--- config.mk ---
export PLATFORM = asap7
export DESIGN_NAME = nor_mis_stim_sequencer_flat
export DESIGN_NICKNAME = d
export VERILOG_FILES = /design/src/rtl/nor_mis_stim_sequencer_if.sv /design/src/rtl/nor_mis_stim_sequencer.sv /design/src/flat_wrapper.sv
export SDC_FILE = /design/constraint.sdc
export NUM_CORES = 1
export LEC_CHECK = 0
export ABC_CLOCK_PERIOD_IN_PS = 550
export BUFFER_PORTS_ARGS = -buffer_cell BUFx2_ASAP7_75t_R
export CELL_PAD_IN_SITES_DETAIL_PLACEMENT = 0
export CELL_PAD_IN_SITES_GLOBAL_PLACEMENT = 2
export CORE_MARGIN = 1.5
export CORE_UTILIZATION = 42
export CORNER = BC
export DETAILED_ROUTE_END_ITERATION = 7
export PLACE_DENSITY = 0.85
export SYNTH_ARGS = -nofsm -noshare
export SYNTH_HDL_FRONTEND = slang
export SYNTH_SLANG_ARGS = --single-unit
--- constraint.sdc ---
# times in ps, capacitances in fF
create_clock -name clk -period 550 [get_ports clk]
set_clock_uncertainty 5 [all_clocks]
set_input_delay 110 -clock clk [delete_from_list [all_inputs] [get_ports clk]]
set_output_delay 110 -clock clk [all_outputs]
set_load 1 [all_outputs]
--- src/rtl/nor_mis_stim_sequencer_if.sv ---
// rtl/nor_mis_stim_sequencer_if.sv - host-side control and record bus of the NOR MIS stimulus sequencer
//
// master (host logic) drives: start, abort, ofs_min, ofs_max, reps
// slave (sequencer) drives:   busy, done, rec_valid, rec_ofs, rec_dir, rec_lat, rec_to
interface nor_mis_stim_sequencer_if #(
    parameter int OFS_W = 5,
    parameter int REP_W = 8,
    parameter int TS_W  = 8
);
    logic             start;
    logic             abort;
    logic [OFS_W-1:0] ofs_min;
    logic [OFS_W-1:0] ofs_max;
    logic [REP_W-1:0] reps;
    logic             busy;
    logic             done;
    logic             rec_valid;
    logic [OFS_W-1:0] rec_ofs;
    logic             rec_dir;
    logic [TS_W-1:0]  rec_lat;
    logic             rec_to;

    modport master (
        output start, abort, ofs_min, ofs_max, reps,
        input  busy, done, rec_valid, rec_ofs, rec_dir, rec_lat, rec_to
    );

    modport slave (
        input  start, abort, ofs_min, ofs_max, reps,
        output busy, done, rec_valid, rec_ofs, rec_dir, rec_lat, rec_to
    );
endinterface

--- src/rtl/nor_mis_stim_sequencer.sv ---
// rtl/nor_mis_stim_sequencer.sv - skew-sweeping stimulus sequencer and latency recorder for the NOR2 MIS structure
//
// Ports: clk, rst_n (async active-low); host (slave modport: start/abort/ofs_min/ofs_max/reps in,
// busy/done/rec_* out); dut_out (async termination-chain output); inA1/inA2 (to myinA1/myinA2).
// Optional feature macro: NOR_MIS_TIMESTAMP_EN (synchronizer, timestamp and rec_lat/rec_to logic).
module nor_mis_stim_sequencer #(
    parameter int OFS_W = 5,
    parameter int REP_W = 8,
    parameter int GAP   = 16,
    parameter int TS_W  = 8
) (
    input  logic                    clk,
    input  logic                    rst_n,
    nor_mis_stim_sequencer_if.slave host,
    input  logic                    dut_out,
    output logic                    inA1,
    output logic                    inA2
);
    localparam int CNT_W = ($clog2(GAP) > OFS_W) ? $clog2(GAP) + 1 : OFS_W + 1;

    typedef enum logic [2:0] {S_IDLE, S_ARM, S_LEAD, S_SKEW, S_HOLD, S_NEXT} state_t;
    state_t state, state_nx;

    logic [CNT_W-1:0]        cnt, cnt_nx;
    logic signed [OFS_W-1:0] d, d_nx, ofs_max_q, ofs_max_nx;
    logic [REP_W-1:0]        reps_q, reps_nx, rep_left, rep_left_nx;
    logic                    phase, phase_nx;    // 0 = rise phase, 1 = fall phase
    logic                    a1_nx, a2_nx;
    logic                    busy_q, busy_nx, done_q, done_nx;
    logic                    rv_q, rv_nx, rdir_q, rdir_nx, rto_q, rto_nx;
    logic [OFS_W-1:0]        rofs_q, rofs_nx;
    logic [TS_W-1:0]         rlat_q, rlat_nx;

    logic signed [CNT_W-1:0] d_wide;
    logic [CNT_W-1:0]        mag;
    logic                    empty, last_rec, hold_end, hold_rec, aborting;
    logic [TS_W-1:0]         lat_val;
    logic                    to_val;

    assign d_wide   = CNT_W'(d);
    assign mag      = d_wide[CNT_W-1] ? -d_wide : d_wide;
    assign empty    = d > ofs_max_q;    // d still holds ofs_min while in ARM
    assign last_rec = phase && (rep_left == REP_W'(1)) && (d == ofs_max_q);
    assign hold_end = (state == S_HOLD) && (cnt == '0);
    assign hold_rec = (state == S_HOLD) && (cnt == CNT_W'(1));
    assign aborting = host.abort && (state != S_IDLE);

    always_ff @(posedge clk or negedge rst_n) begin
        if (!rst_n) state <= S_IDLE;
        else        state <= state_nx;
    end

    always_comb begin
        state_nx = state;
        if (aborting) begin
            state_nx = S_IDLE;
        end else begin
            case (state)
                S_IDLE: if (host.start) state_nx = S_ARM;
                S_ARM: begin
                    if (empty)            state_nx = S_IDLE;
                    else if (cnt == '0)   state_nx = (d == '0) ? S_HOLD : S_LEAD;
                end
                S_LEAD: state_nx = (mag == CNT_W'(1)) ? S_HOLD : S_SKEW;
                S_SKEW: if (cnt == '0) state_nx = S_HOLD;
                S_HOLD: if (cnt == '0) state_nx = last_rec ? S_IDLE : S_NEXT;
                S_NEXT: state_nx = (d == '0) ? S_HOLD : S_LEAD;
                default: state_nx = S_IDLE;
            endcase
        end
    end

    // Edges are launched on entry to LEAD (leader) and HOLD (follower, or both when d==0).
    always_comb begin
        cnt_nx      = (cnt != '0) ? cnt - CNT_W'(1) : cnt;
        d_nx        = d;
        ofs_max_nx  = ofs_max_q;
        reps_nx     = reps_q;
        rep_left_nx = rep_left;
        phase_nx    = phase;
        a1_nx       = inA1;
        a2_nx       = inA2;
        busy_nx     = busy_q;
        done_nx     = 1'b0;
        rv_nx       = 1'b0;
        rofs_nx     = rofs_q;
        rdir_nx     = rdir_q;
        rlat_nx     = rlat_q;
        rto_nx      = rto_q;
        if (state == S_IDLE) begin
            if (host.start) begin
                cnt_nx      = CNT_W'(GAP - 1);
                d_nx        = host.ofs_min;
                ofs_max_nx  = host.ofs_max;
                reps_nx     = (host.reps == '0) ? REP_W'(1) : host.reps;
                rep_left_nx = reps_nx;
                phase_nx    = 1'b0;
                busy_nx     = 1'b1;
            end
        end else if (aborting || (state == S_ARM && empty) || (hold_end && last_rec)) begin
            a1_nx   = 1'b0;
            a2_nx   = 1'b0;
            busy_nx = 1'b0;
            done_nx = 1'b1;
        end else begin
            if (state_nx == S_LEAD) begin
                if (!d[OFS_W-1]) a1_nx = ~phase;
                else             a2_nx = ~phase;
            end
            if (state_nx == S_SKEW && state == S_LEAD) cnt_nx = mag - CNT_W'(2);
            if (state_nx == S_HOLD && state != S_HOLD) begin
                a1_nx  = ~phase;
                a2_nx  = ~phase;
                cnt_nx = CNT_W'(GAP - 1);
            end
            if (hold_rec) begin
                rv_nx   = 1'b1;
                rofs_nx = d;
                rdir_nx = ~phase;
                rlat_nx = lat_val;
                rto_nx  = to_val;
            end
            // The final point exits through the done branch above, so d never increments past ofs_max.
            if (hold_end) begin
                phase_nx = ~phase;
                if (phase) begin
                    if (rep_left == REP_W'(1)) begin
                        rep_left_nx = reps_q;
                        d_nx        = d + OFS_W'(1);
                    end else begin
                        rep_left_nx = rep_left - REP_W'(1);
                    end
                end
            end
        end
    end

    always_ff @(posedge clk or negedge rst_n) begin
        if (!rst_n) begin
            cnt <= '0; d <= '0; ofs_max_q <= '0; reps_q <= '0; rep_left <= '0; phase <= 1'b0;
            inA1 <= 1'b0; inA2 <= 1'b0; busy_q <= 1'b0; done_q <= 1'b0;
            rv_q <= 1'b0; rofs_q <= '0; rdir_q <= 1'b0; rlat_q <= '0; rto_q <= 1'b0;
        end else begin
            cnt <= cnt_nx; d <= d_nx; ofs_max_q <= ofs_max_nx; reps_q <= reps_nx;
            rep_left <= rep_left_nx; phase <= phase_nx;
            inA1 <= a1_nx; inA2 <= a2_nx; busy_q <= busy_nx; done_q <= done_nx;
            rv_q <= rv_nx; rofs_q <= rofs_nx; rdir_q <= rdir_nx; rlat_q <= rlat_nx; rto_q <= rto_nx;
        end
    end

`ifdef NOR_MIS_TIMESTAMP_EN
    logic [1:0]      sync;
    logic            ref_lvl, seen, differ;
    logic [TS_W-1:0] ts, lat_cap;

    assign differ = sync[1] != ref_lvl;

    // The reference is the synchronized level in the cycle just before the lead edge.
    always_ff @(posedge clk or negedge rst_n) begin
        if (!rst_n) begin
            sync <= '0; ref_lvl <= 1'b0; seen <= 1'b0; ts <= '0; lat_cap <= '0;
        end else begin
            sync <= {sync[0], dut_out};
            if ((state == S_ARM || state == S_NEXT) && (state_nx == S_LEAD || state_nx == S_HOLD))
                ref_lvl <= sync[1];
            if (state_nx == S_HOLD && state != S_HOLD) begin
                ts   <= '0;
                seen <= 1'b0;
            end else if (state == S_HOLD) begin
                if (ts != '1) ts <= ts + TS_W'(1);
                if (!seen && differ) begin
                    seen    <= 1'b1;
                    lat_cap <= ts;
                end
            end
        end
    end

    assign to_val  = !seen && !differ;
    assign lat_val = seen ? lat_cap : (differ ? ts : '1);
`else
    logic unused_dut_out;
    assign unused_dut_out = dut_out;
    assign to_val  = 1'b0;
    assign lat_val = '0;
`endif

    assign host.busy      = busy_q;
    assign host.done      = done_q;
    assign host.rec_valid = rv_q;
    assign host.rec_ofs   = rofs_q;
    assign host.rec_dir   = rdir_q;
    assign host.rec_lat   = rlat_q;
    assign host.rec_to    = rto_q;
endmodule

--- src/flat_wrapper.sv ---
// flat-port wrapper written by rule: the top's interface ports become plain ports
module nor_mis_stim_sequencer_flat 
#(
    parameter int OFS_W = 5,
    parameter int REP_W = 8,
    parameter int GAP   = 16,
    parameter int TS_W  = 8
)
  (clk, rst_n, dut_out, inA1, inA2, host_start, host_abort, host_ofs_min, host_ofs_max, host_reps, host_busy, host_done, host_rec_valid, host_rec_ofs, host_rec_dir, host_rec_lat, host_rec_to);
  nor_mis_stim_sequencer_if #(.OFS_W(OFS_W), .REP_W(REP_W), .TS_W(TS_W)) host_i ();
  input  logic clk;
  input  logic rst_n;
  input  logic dut_out;
  output logic inA1;
  output logic inA2;
  input wire logic [$bits(host_i.start)-1:0] host_start;
  input wire logic [$bits(host_i.abort)-1:0] host_abort;
  input wire logic [$bits(host_i.ofs_min)-1:0] host_ofs_min;
  input wire logic [$bits(host_i.ofs_max)-1:0] host_ofs_max;
  input wire logic [$bits(host_i.reps)-1:0] host_reps;
  output wire logic [$bits(host_i.busy)-1:0] host_busy;
  output wire logic [$bits(host_i.done)-1:0] host_done;
  output wire logic [$bits(host_i.rec_valid)-1:0] host_rec_valid;
  output wire logic [$bits(host_i.rec_ofs)-1:0] host_rec_ofs;
  output wire logic [$bits(host_i.rec_dir)-1:0] host_rec_dir;
  output wire logic [$bits(host_i.rec_lat)-1:0] host_rec_lat;
  output wire logic [$bits(host_i.rec_to)-1:0] host_rec_to;
  assign host_i.start = host_start;
  assign host_i.abort = host_abort;
  assign host_i.ofs_min = host_ofs_min;
  assign host_i.ofs_max = host_ofs_max;
  assign host_i.reps = host_reps;
  assign host_busy = host_i.busy;
  assign host_done = host_i.done;
  assign host_rec_valid = host_i.rec_valid;
  assign host_rec_ofs = host_i.rec_ofs;
  assign host_rec_dir = host_i.rec_dir;
  assign host_rec_lat = host_i.rec_lat;
  assign host_rec_to = host_i.rec_to;
  nor_mis_stim_sequencer #(.OFS_W(OFS_W), .REP_W(REP_W), .GAP(GAP), .TS_W(TS_W)) u_core (.clk(clk), .rst_n(rst_n), .host(host_i), .dut_out(dut_out), .inA1(inA1), .inA2(inA2));
endmodule
==> impl_metrics.ini, run 1 <==
[clocking]
clock_latency_ps = 44
clock_sinks = 47
cts_inserted_buffers = 5
tritoncts = built
ctsResizeCount = 0
clk_path_buf_depth = 2
cts-root-buf = BUFx4
ctsHtreeMaxLevel = 2
path_clk_slew_ps = 20
cts_hold_buf = 0
postCtsSetupBuffers = 0

[synthesis]
netlist_instances = 373
synth_top_area_frac = 0.364
netlist-cell-type-count = 42
synth_xor_area_frac = 0.0295
synth_seq_area_share = 0.364
synth_seq_cells = 47
synth_comb_area_leader = compound AO/OA/AOI/OAI gates
synth_compound_area_frac = 0.281
synth_area_um2 = 49.0
synthAdderAreaFrac = 0
synth_area_leader_cell = DFFASRHQNx1
ys_warn_count = 1
synth-simple-area-share = 0.237
synth_area_leaders = DFFASRHQNx1 (36%), OA21x2 (8.7%), NAND2x1 (5.0%), AO21x1 (4.1%), INVx1 (4.0%)
syn_area_per_cell_um2 = 0.131

[critical_path]
rrSetupSlack_ps = 208
worst_ep_required_time_ps = 576
crit_path_end = u_core.rep_left[7]
crit_start = u_core.state[0]
crit_type = reg -> reg
cp_max_fo = 20
timing.rr.start = u_core.state[0]
slowest_stage = AND3x1
crit_path_start_kind = flip-flop
crit_path_cell_trace = AND3x1 > NAND2x1 > OA31x2 > AO21x2 > OAI21x1 > OA21x2
end_kind = flip-flop
crit_arrival_ps = 368
max_stage_delay_ps = 76
rr_worst_depth = 6
r2r_end = u_core.rep_left[7]

[placement]
place.detailed.hpwl_um = 774
io_buffers = 32
placedInstanceArea_um2 = 53.8
gp_congestion = 0.531

[drt]
vias_per_cell = 7.03
drtPass1Iterations = 3
drc = 0
first_iter_violations = 71
wl_m2_um = 447
drt.antenna.violating_nets = 0
vias = 3655
highest_layer = M5
routedWlPerCell_um = 2.01
wirelength_um = 1040
m3_length_um = 495
wl_m4_um = 72

[sta]
min_period_ps = 342
holdWs_ps = 34.4
drv_slew = 0
hold_viol_final = 0
relSlewSlack = 0.513
setup_tns_ps = 0
fmax_mhz = 2920
setup_viol = 0
rsz0062_at_grt = no
timing.final.crit_share = 0.622
tightest_slew_ps = 156

[die]
start_util = 0.433
die_w_um = 13.8
die_area_um2 = 190
io_pins = 43
rows = 39
fp.dieH_um = 13.8
coreArea_um2 = 113

[global_route]
grt_usage = 0.0665
grt_pass1_vias = 3325
grt_max_degree = 48
grt_pass1_wl_um = 1680
grt_overflow_total = 0

[power_and_ir_drop]
combPwrFrac = 0.537
sequentialPowerShare = 0.342
powerDensity_nw_per_um2 = 13100
switching_share = 0.412
power_frac_clock = 0.122
vdd_drop_max_uv = 2840
p_leak_nw = 28.2
p_sw_mw = 0.295
internal_power_mw = 0.421

[finish]
area_growth_pct = 11.7
drive_above_1_share = 0.333
finalNetCount = 464
stdcell_area_um2 = 54.7
n_antenna_cell = 0

[run]
drv_cap = 0

[outcome]
status = finished, final reports clean

[worst_hold_path]
hold_path.class = reg -> reg
-- layout by cell type, fill, tap and decap left out, types with 3 or more instances in the layout --
cell          n
OR3x1        16
OA22x2        3
AND4x1        5
AO32x1        7
XNOR2x2       9
BUFx4         5
BUFx2        32
AOI21x1       5
INVx1        45
AO21x1       23
AND2x2       20
AND5x1        3
TIELOx1       9
AND3x1       21
NOR2x1       16
OR4x1         4
OA21x2       42
NAND2x1      28
OA211x2      11
TIEHIx1      47
OA31x2        3
OR2x2         4
AND4x2        3
DFFASRHQNx1  47
OAI21x1       8
-- worst min-delay path by stage --
stage | startpoint | end | slack, ps | depth (start not counted)
finish | u_core.reps_q[0] | u_core.reps_q[0] | 34 | 1
global route | u_core.reps_q[0] | u_core.reps_q[0] | 36 | 1
CTS | u_core.reps_q[0] | u_core.reps_q[0] | 35 | 1
detailed placement | u_core.reps_q[0] | u_core.reps_q[0] | 35 | 1
global placement | u_core.reps_q[0] | u_core.reps_q[0] | 34 | 1
floorplan | u_core.reps_q[0] | u_core.reps_q[0] | 32 | 1
-- power groups by stage --
stage,logic [mW],registers (mW),clock network [mW]
4_1_cts,0.384,0.245,0.0886
2_1_floorplan,0.387,0.219,0
3_5_place_dp,0.384,0.249,0
6_report,0.384,0.244,0.0870
5_1_grt,0.402,0.249,0.0927
3_3_place_gp,0.381,0.248,0
-- synthesized netlist by cell type (all sizes together) --
cell       instances
AO211              2
BUF               25
OA22               3
OA211             11
AO221              3
TIEHI              1
NAND3              2
AND4               8
INV               46
TIELO              1
OA221              1
OR2                4
DFFASRHQN         47
OA21              42
AND2              20
AOI211             2
AND5               4
AO32               7
NOR2              16
OR3               18
OAI22              2
OA33               2
AO21              25
AOI221             1
AND3              21
OR4                4
OA31               3
AOI22              1
AOI21              5
NAND2             28
OAI21              8
XNOR2              9
AO22               1
-- stage by stage --
stage / std cells / power, mW / setup slack (ps) / util
floorplan: 427 / 0.606 / 269 / -
global placement: 512 / 0.629 / 219 / 0.475
detailed placement: 512 / 0.632 / 217 / 0.475
CTS: 520 / 0.718 / 215 / 0.484
global route: 520 / 0.744 / 199 / 0.484
finish: 520 / 0.716 / 208 / 0.484
-- cell families (layout without fill, tap and decap cells) --
kind of cell / count (synthesis) / count (layout)
AO/OA/AOI/OAI: 119 / 119
XOR/XNOR: 9 / 9
buffers and inverters: 71 / 86
flip-flops: 47 / 47
other: 2 / 56
AND/OR/NAND/NOR: 125 / 125
-- layout make-up --
type                       instances  area, um2
inverter                          46       2.04
multi-input combinational        253       26.8
sequential                        47       17.8
fill                             650       58.4
tie                               56       2.45
timing repair buffer              32       2.33
clock buffer                       7      0.919
clock inverter                     1     0.0729
tap                               78       2.27
-- per-layer routing --
layer / GRT usage / vias up
M1: - / 1376
M2: 0.162 / 2075
M3: 0.128 / 176
M4: 0.0182 / 28
M5: 0.0172 / 0
M6: 0 / 0
M7: 0 / -
-- critical path, delay by kind of cell, from the launching register on --
family	cells	cell delay (ps)
and+or+nand+nor	2	126
AOI/OAI and AO/OA	4	121
DFF	1	64
-- registers in the layout (all words and copies together), names as in the netlist --
register / count
u_core.reps_q: 8
u_core.d: 5
u_core.host.rec_dir: 1
u_core.inA2: 1
u_core.rep_left: 8
u_core.host.done: 1
u_core.ofs_max_q: 5
u_core.phase: 1
u_core.host.rec_ofs: 5
u_core.host.busy: 1
u_core.host.rec_valid: 1
u_core.inA1: 1
u_core.cnt: 6
u_core.state: 3
Note: power is estimated with default switching activity, not from simulation.
==> run 2, diff against run 1 <==
Settings changed: ABC_AREA from default to 1, ABC_CLOCK_PERIOD_IN_PS 550 to 290, CORE_UTILIZATION 42 to 35, PLACE_DENSITY 0.85 to 0.76.
Clock period 550 ps to 290 ps, I/O delays scaled along.
==> run 2 against run 1 <==
Cell count grew 16%. Flip-flop and latch count is the same. Non-clock buffer count grew 14. Total power grew to 2.6 times the previous value. Synthesized cell count grew 15%. Via count grew 0.90%. Critical endpoint is now u_core.rep_left[3]. Largest cell class unchanged. Highest routed layer unchanged.
==> impl_metrics.ini, run 2 <==
[outcome]
status = finished, final reports clean

[synthesis]
async_flop_share = 1.00
synthTopCellsByCount = INVx1 (58), NOR2x1 (51), DFFASRHQNx1 (47)
synth_seq_area_share = 0.329
synth_area_leader_cell = DFFASRHQNx1
synth_seq_cells = 47
syn_area_per_cell_um2 = 0.127
synth_most_common_cell = INVx1
synth_compound_area_frac = 0.212
synth-simple-area-share = 0.314
synth_area_um2 = 54.2
ys_warn_count = 1
synth_xor_area_frac = 0.0517
synth_comb_area_leader = simple AND/OR/NAND/NOR gates
synth_top_area_frac = 0.329
synth-main-ff-cell = DFFASRHQNx1
netlist_instances = 428
synth_area_leaders = DFFASRHQNx1 (33%), NOR2x1 (8.2%), NAND2x1 (7.1%), OAI21x1 (6.9%), AO21x1 (6.1%)
synthAdderAreaFrac = 0
netlist-cell-type-count = 37

[drt]
first_iter_violations = 76
drc = 0
wl_m2_um = 433
drt.antenna.violating_nets = 0
vias = 3688
m3_length_um = 537
routedWlPerCell_um = 1.76
vias_per_cell = 6.11
wirelength_um = 1060
drtPass1Iterations = 4
wl_m4_um = 51

[critical_path]
end_kind = flip-flop
crit_type = reg -> reg
crit_path_start_kind = flip-flop
worst_ep_required_time_ps = 316
crit_arrival_ps = 302
cp_max_fo = 16

[clocking]
cts-root-buf = BUFx4
clock_latency_ps = 45
postCtsSetupBuffers = 0
clk_path_buf_depth = 2
cts_inserted_buffers = 5
path_clk_slew_ps = 20
clock_sinks = 47
ctsHtreeMaxLevel = 2
ctsResizeCount = 0
cts_hold_buf = 0
tritoncts = built

[finish]
stdcell_area_um2 = 61.5
drive_above_1_share = 0.218
finalNetCount = 536
regArea_um2 = 17.8
multiInputGateArea_um2 = 31.3
n_antenna_cell = 0
final_cell_mix = INVx1 (58), NOR2x1 (51), DFFASRHQNx1 (47), TIEHIx1 (47), NAND2x1 (44)
layout_commonest_cell = INVx1
area_growth_pct = 13.6
largestRegisters = u_core.rep_left: 8 flops, u_core.reps_q: 8 flops, u_core.cnt: 6 flops
fillers = 823

[global_route]
grt_pass1_wl_um = 1730
grt_pass1_vias = 3508
grt_overflow_total = 0
grt_usage = 0.0558
grt_max_degree = 48

[placement]
place.detailed.hpwl_um = 828
io_buffers = 32
placedInstanceArea_um2 = 60.8
gp_congestion = 0.526

[sta]
timing.final.crit_share = 0.950
fmax_mhz = 3630
relSlewSlack = 0.475
setup_tns_ps = 0
rsz0062_at_grt = no
drv_slew = 0
holdWs_ps = 22.7
tightest_slew_ps = 168
min_period_ps = 276
setup_viol = 0
hold_viol_final = 0

[power_and_ir_drop]
vdd_drop_max_uv = 4880
p_leak_nw = 31.9
total_power_mw = 1.83
powerDensity_nw_per_um2 = 29800

[die]
coreArea_um2 = 151
rows = 45
die_w_um = 15.4
fp.dieH_um = 15.4
start_util = 0.359
io_pins = 43
die_area_um2 = 238

[worst_hold_path]
hold_path.class = in -> reg

[run]
drv_cap = 0
## run 2: final cells by class
class / count / area share
clock buffer: 6 / 0.00948
clock inverter: 2 / 0.00237
inverter: 62 / 0.0460
multi-input combinational: 295 / 0.509
sequential: 47 / 0.290
tap: 90 / 0.0427
tie: 56 / 0.0398
timing repair buffer: 46 / 0.0616
## run 2: metal layers
| metal | track usage | part of all wire |
|---|---|---|
| M5 | 0.0165 | 0.037 |
| M4 | 0.0161 | 0.048 |
| M2 | 0.121 | 0.41 |
| M6 | 0 | 0 |
| M7 | 0 | 0 |
| M3 | 0.116 | 0.51 |
## run 2: through the flow
stage | setup WS [ps] | util | instances
6_report | 14.5 | 0.408 | 604
5_1_grt | 1.30 | 0.408 | 604
4_1_cts | 15.1 | 0.408 | 604
3_5_place_dp | 17.6 | 0.403 | 596
3_3_place_gp | 20.2 | 0.403 | 596
2_1_floorplan | 34.7 | - | 482
## run 2: cell families after synthesis
logic type	after synthesis
buf+inv	84
other cells	2
simple gates	171
compound gates	107
xor+xnor	17
flops	47
## run 2: path summary, 6_finish.rpt
| path | to | cells after the start | start | slack [ps] |
|---|---|---|---|---|
| hold / removal | u_core.reps_q[7] | 2 | host_reps[7] | 23 |
| hold reg to reg | u_core.phase | 1 | u_core.phase | 36 |
| setup / recovery | u_core.rep_left[3] | 12 | u_core.cnt[2] | 14 |
| max in group asynchronous | u_core.host.rec_ofs[2] | 1 | rst_n | 207 |
| setup reg to reg | u_core.rep_left[3] | 12 | u_core.cnt[2] | 14 |
| min in group asynchronous | u_core.cnt[4] | 1 | rst_n | 35 |
## run 2: critical path: stages (launching register included)
cell and delay [ps]:
DFFASRHQNx1 52, NAND2x1 21, NOR2x2 16, AND2x4 20, INVx2 10, NOR2x1 14
NAND2x1 12, OAI21x1 11, NOR2x2 11, AOI21x1 20, NOR2x2 40, NAND2x1 14
OAI21x1 8
## run 2: power by group
| group | internal, mW | switching, mW |
|---|---|---|
| clock | 0.0496 | 0.0829 |
| sequential | 0.353 | 0.0818 |
| combinational | 0.519 | 0.746 |
==> run 3, diff against run 2 <==
Settings changed: ABC_CLOCK_PERIOD_IN_PS 290 to 230, CORE_MARGIN 1.5 to 1.
Clock period 290 ps to 230 ps, I/O delays scaled along.
==> run 3 against run 2 <==
The flow now finishes with violations (negative setup slack). Via count rose by 8.6%. Highest routed layer unchanged. Largest power group unchanged. Register-to-register slack lost 35 ps. Sequential power rose by 22%. Global-route usage up 1.2 points. Critical path depth up 1. Combinational power rose by 73%. First-iteration DRC count is 37% lower. Sequential share of layout area fell by 4.1 points. Count of clock-buffer cells in the layout is the same.
==> impl_metrics.ini, run 3 (same netlist as run 2, synthesis figures left out) <==
[critical_path]
crit_type = reg -> reg
worst-path-buf-inv = 3
end_kind = flip-flop
worst_ep_required_time_ps = 265
r2r_end = u_core.d[3]
crit_start = u_core.d[1]
rrSetupSlack_ps = -20
slowest_stage = DFFASRHQNx1
crit_path_cell_trace = BUFx3 > NAND2x1 > INVx1 > OAI21x1 > NAND2x2 > NAND2x2 > AND3x4 > NOR2x2 > AOI21x1 > BUFx3 > NOR2x2 > NAND2x1 > OAI21x1
timing.rr.start = u_core.d[1]
cp_top_family = simple AND/OR/NAND/NOR gates
crit_path_start_kind = flip-flop
cp_max_fo = 5
rr_worst_depth = 13
max_stage_delay_ps = 52
crit_arrival_ps = 285

[drt]
wl_m2_um = 424
drc = 0
drt.antenna.violating_nets = 0
m3_length_um = 596
vias_per_cell = 5.78
routedWlPerCell_um = 1.62
vias = 4007
wl_m4_um = 69
wirelength_um = 1120
drtPass1Iterations = 4
first_iter_violations = 48

[finish]
n_antenna_cell = 0
layout_commonest_cell = BUFx3
finalNetCount = 627
largestRegisters = u_core.rep_left: 8 flops, u_core.reps_q: 8 flops, u_core.cnt: 6 flops
drive_above_1_share = 0.367
area_growth_pct = 32.3
fillers = 813
final_cell_mix = BUFx3 (85), INVx1 (55), NOR2x1 (48), DFFASRHQNx1 (47), TIEHIx1 (47)

[die]
die_w_um = 14.4
fp.dieH_um = 14.4
start_util = 0.361
io_pins = 43
die_area_um2 = 209
coreArea_um2 = 150
rows = 45

[global_route]
grt_pass1_wl_um = 1840
grt_max_degree = 48
grt_overflow_total = 0
grt_usage = 0.0682
grt_pass1_vias = 4050

[sta]
setup_viol = 29
rsz0062_at_grt = yes
hold_viol_final = 0
worst_slack_ps = -20.0
timing.final.crit_share = 1.09
drv_slew = 0
setup_tns_ps = -473
relSlewSlack = 0.445
fmax_mhz = 4000
tightest_slew_ps = 178
min_period_ps = 250

[clocking]
path_clk_slew_ps = 19
clk_path_buf_depth = 2
cts-root-buf = BUFx4
clock_latency_ps = 44
tritoncts = built
ctsHtreeMaxLevel = 2
clock_sinks = 47
cts_inserted_buffers = 5

[power_and_ir_drop]
p_leak_nw = 42.4
vdd_drop_max_uv = 7650
powerDensity_nw_per_um2 = 40300

[worst_hold_path]
whs_endpoint = u_core.reps_q[6]
min-delay-start = host_reps[6]
hold_path.class = in -> reg
hold_path_depth = 2

[placement]
gp_congestion = 0.540
place.detailed.hpwl_um = 857
io_buffers = 32
dp_slack_ps = -19.1

[outcome]
violations = negative setup slack
status = complete, but fails checks

[run]
drv_cap = 0
## run 3: cell types whose count changed in the layout (fill, tap and decap cells not counted), moves of 2 or more
cell     delta
NOR2x1      -3
INVx3       -2
NAND2x2    +11
INVx2       +3
BUFx3      +75
BUFx6f     +14
NAND2x1    -11
INVx1       -3
NOR2x2      +4
## run 3: how the worst max path moves through the flow
stage,depth (start not counted),to
after global routing,13,u_core.cnt[2]
final,13,u_core.d[3]
after CTS,12,u_core.d[3]
after detailed placement,12,u_core.cnt[5]
after floorplan,10,u_core.phase
after global placement,12,u_core.host.rec_ofs[2]
## run 3: worst reg2reg max path, stage delays in order (launching register included)
cell and delay (ps):
DFFASRHQNx1 52, BUFx3 23, NAND2x1 14, INVx1 8, OAI21x1 12, NAND2x2 9, NAND2x2 11, AND3x4 23
NOR2x2 9, AOI21x1 20, BUFx3 19, NOR2x2 14, NAND2x1 18, OAI21x1 10
## run 3: layout make-up
| class | count | area, um2 | share of cell area |
|---|---|---|---|
| inverters | 62 | 2.87 | 0.0401 |
| repair buffers | 136 | 12.7 | 0.177 |
| multi-input cells | 296 | 32.7 | 0.456 |
| well taps | 90 | 2.62 | 0.0366 |
| tie cells | 56 | 2.45 | 0.0342 |
| clock buffers | 6 | 0.583 | 0.00814 |
| flip-flops and latches | 47 | 17.8 | 0.249 |
## run 3: what timing repair did
item / in CTS / in global routing
gates cloned: 1 / 2
resized for setup: 6 / 22
hold buffers: 0 / 0
endpoints found under the setup margin: 29 / 32
setup buffers: 11 / 12
pin swaps: 11 / 36
## run 3: power by group
group          internal (mW)  leakage, nW  switching, mW
Sequential             0.446         5.27         0.0852
Combinational           1.08         36.7           1.12
Clock                 0.0582        0.424         0.0951
Total                   1.59         42.4           1.30
## run 3: metrics by stage
stage               utilization  total power, mW  instance area [um2]  std cells  hold WS (ps)
floorplan                     -             2.00                 56.6        482          24.1
global placement          0.445             2.47                 66.9        662          36.6
detailed placement        0.445             2.49                 66.9        662          36.6
CTS                       0.460             2.73                 69.1        680          10.1
global route              0.477             3.01                 71.7        693          9.28
finish                    0.477             2.89                 71.7        693          11.8
## run 3: layer usage
layer | vias to the layer above | track usage | part of all wire
M2 | 2196 | 0.143 | 0.38
M1 | 1648 | - | -
M7 | - | 0 | 0
M3 | 129 | 0.149 | 0.53
M4 | 34 | 0.0175 | 0.062
M6 | 0 | 0 | 0
M5 | 0 | 0.0204 | 0.028
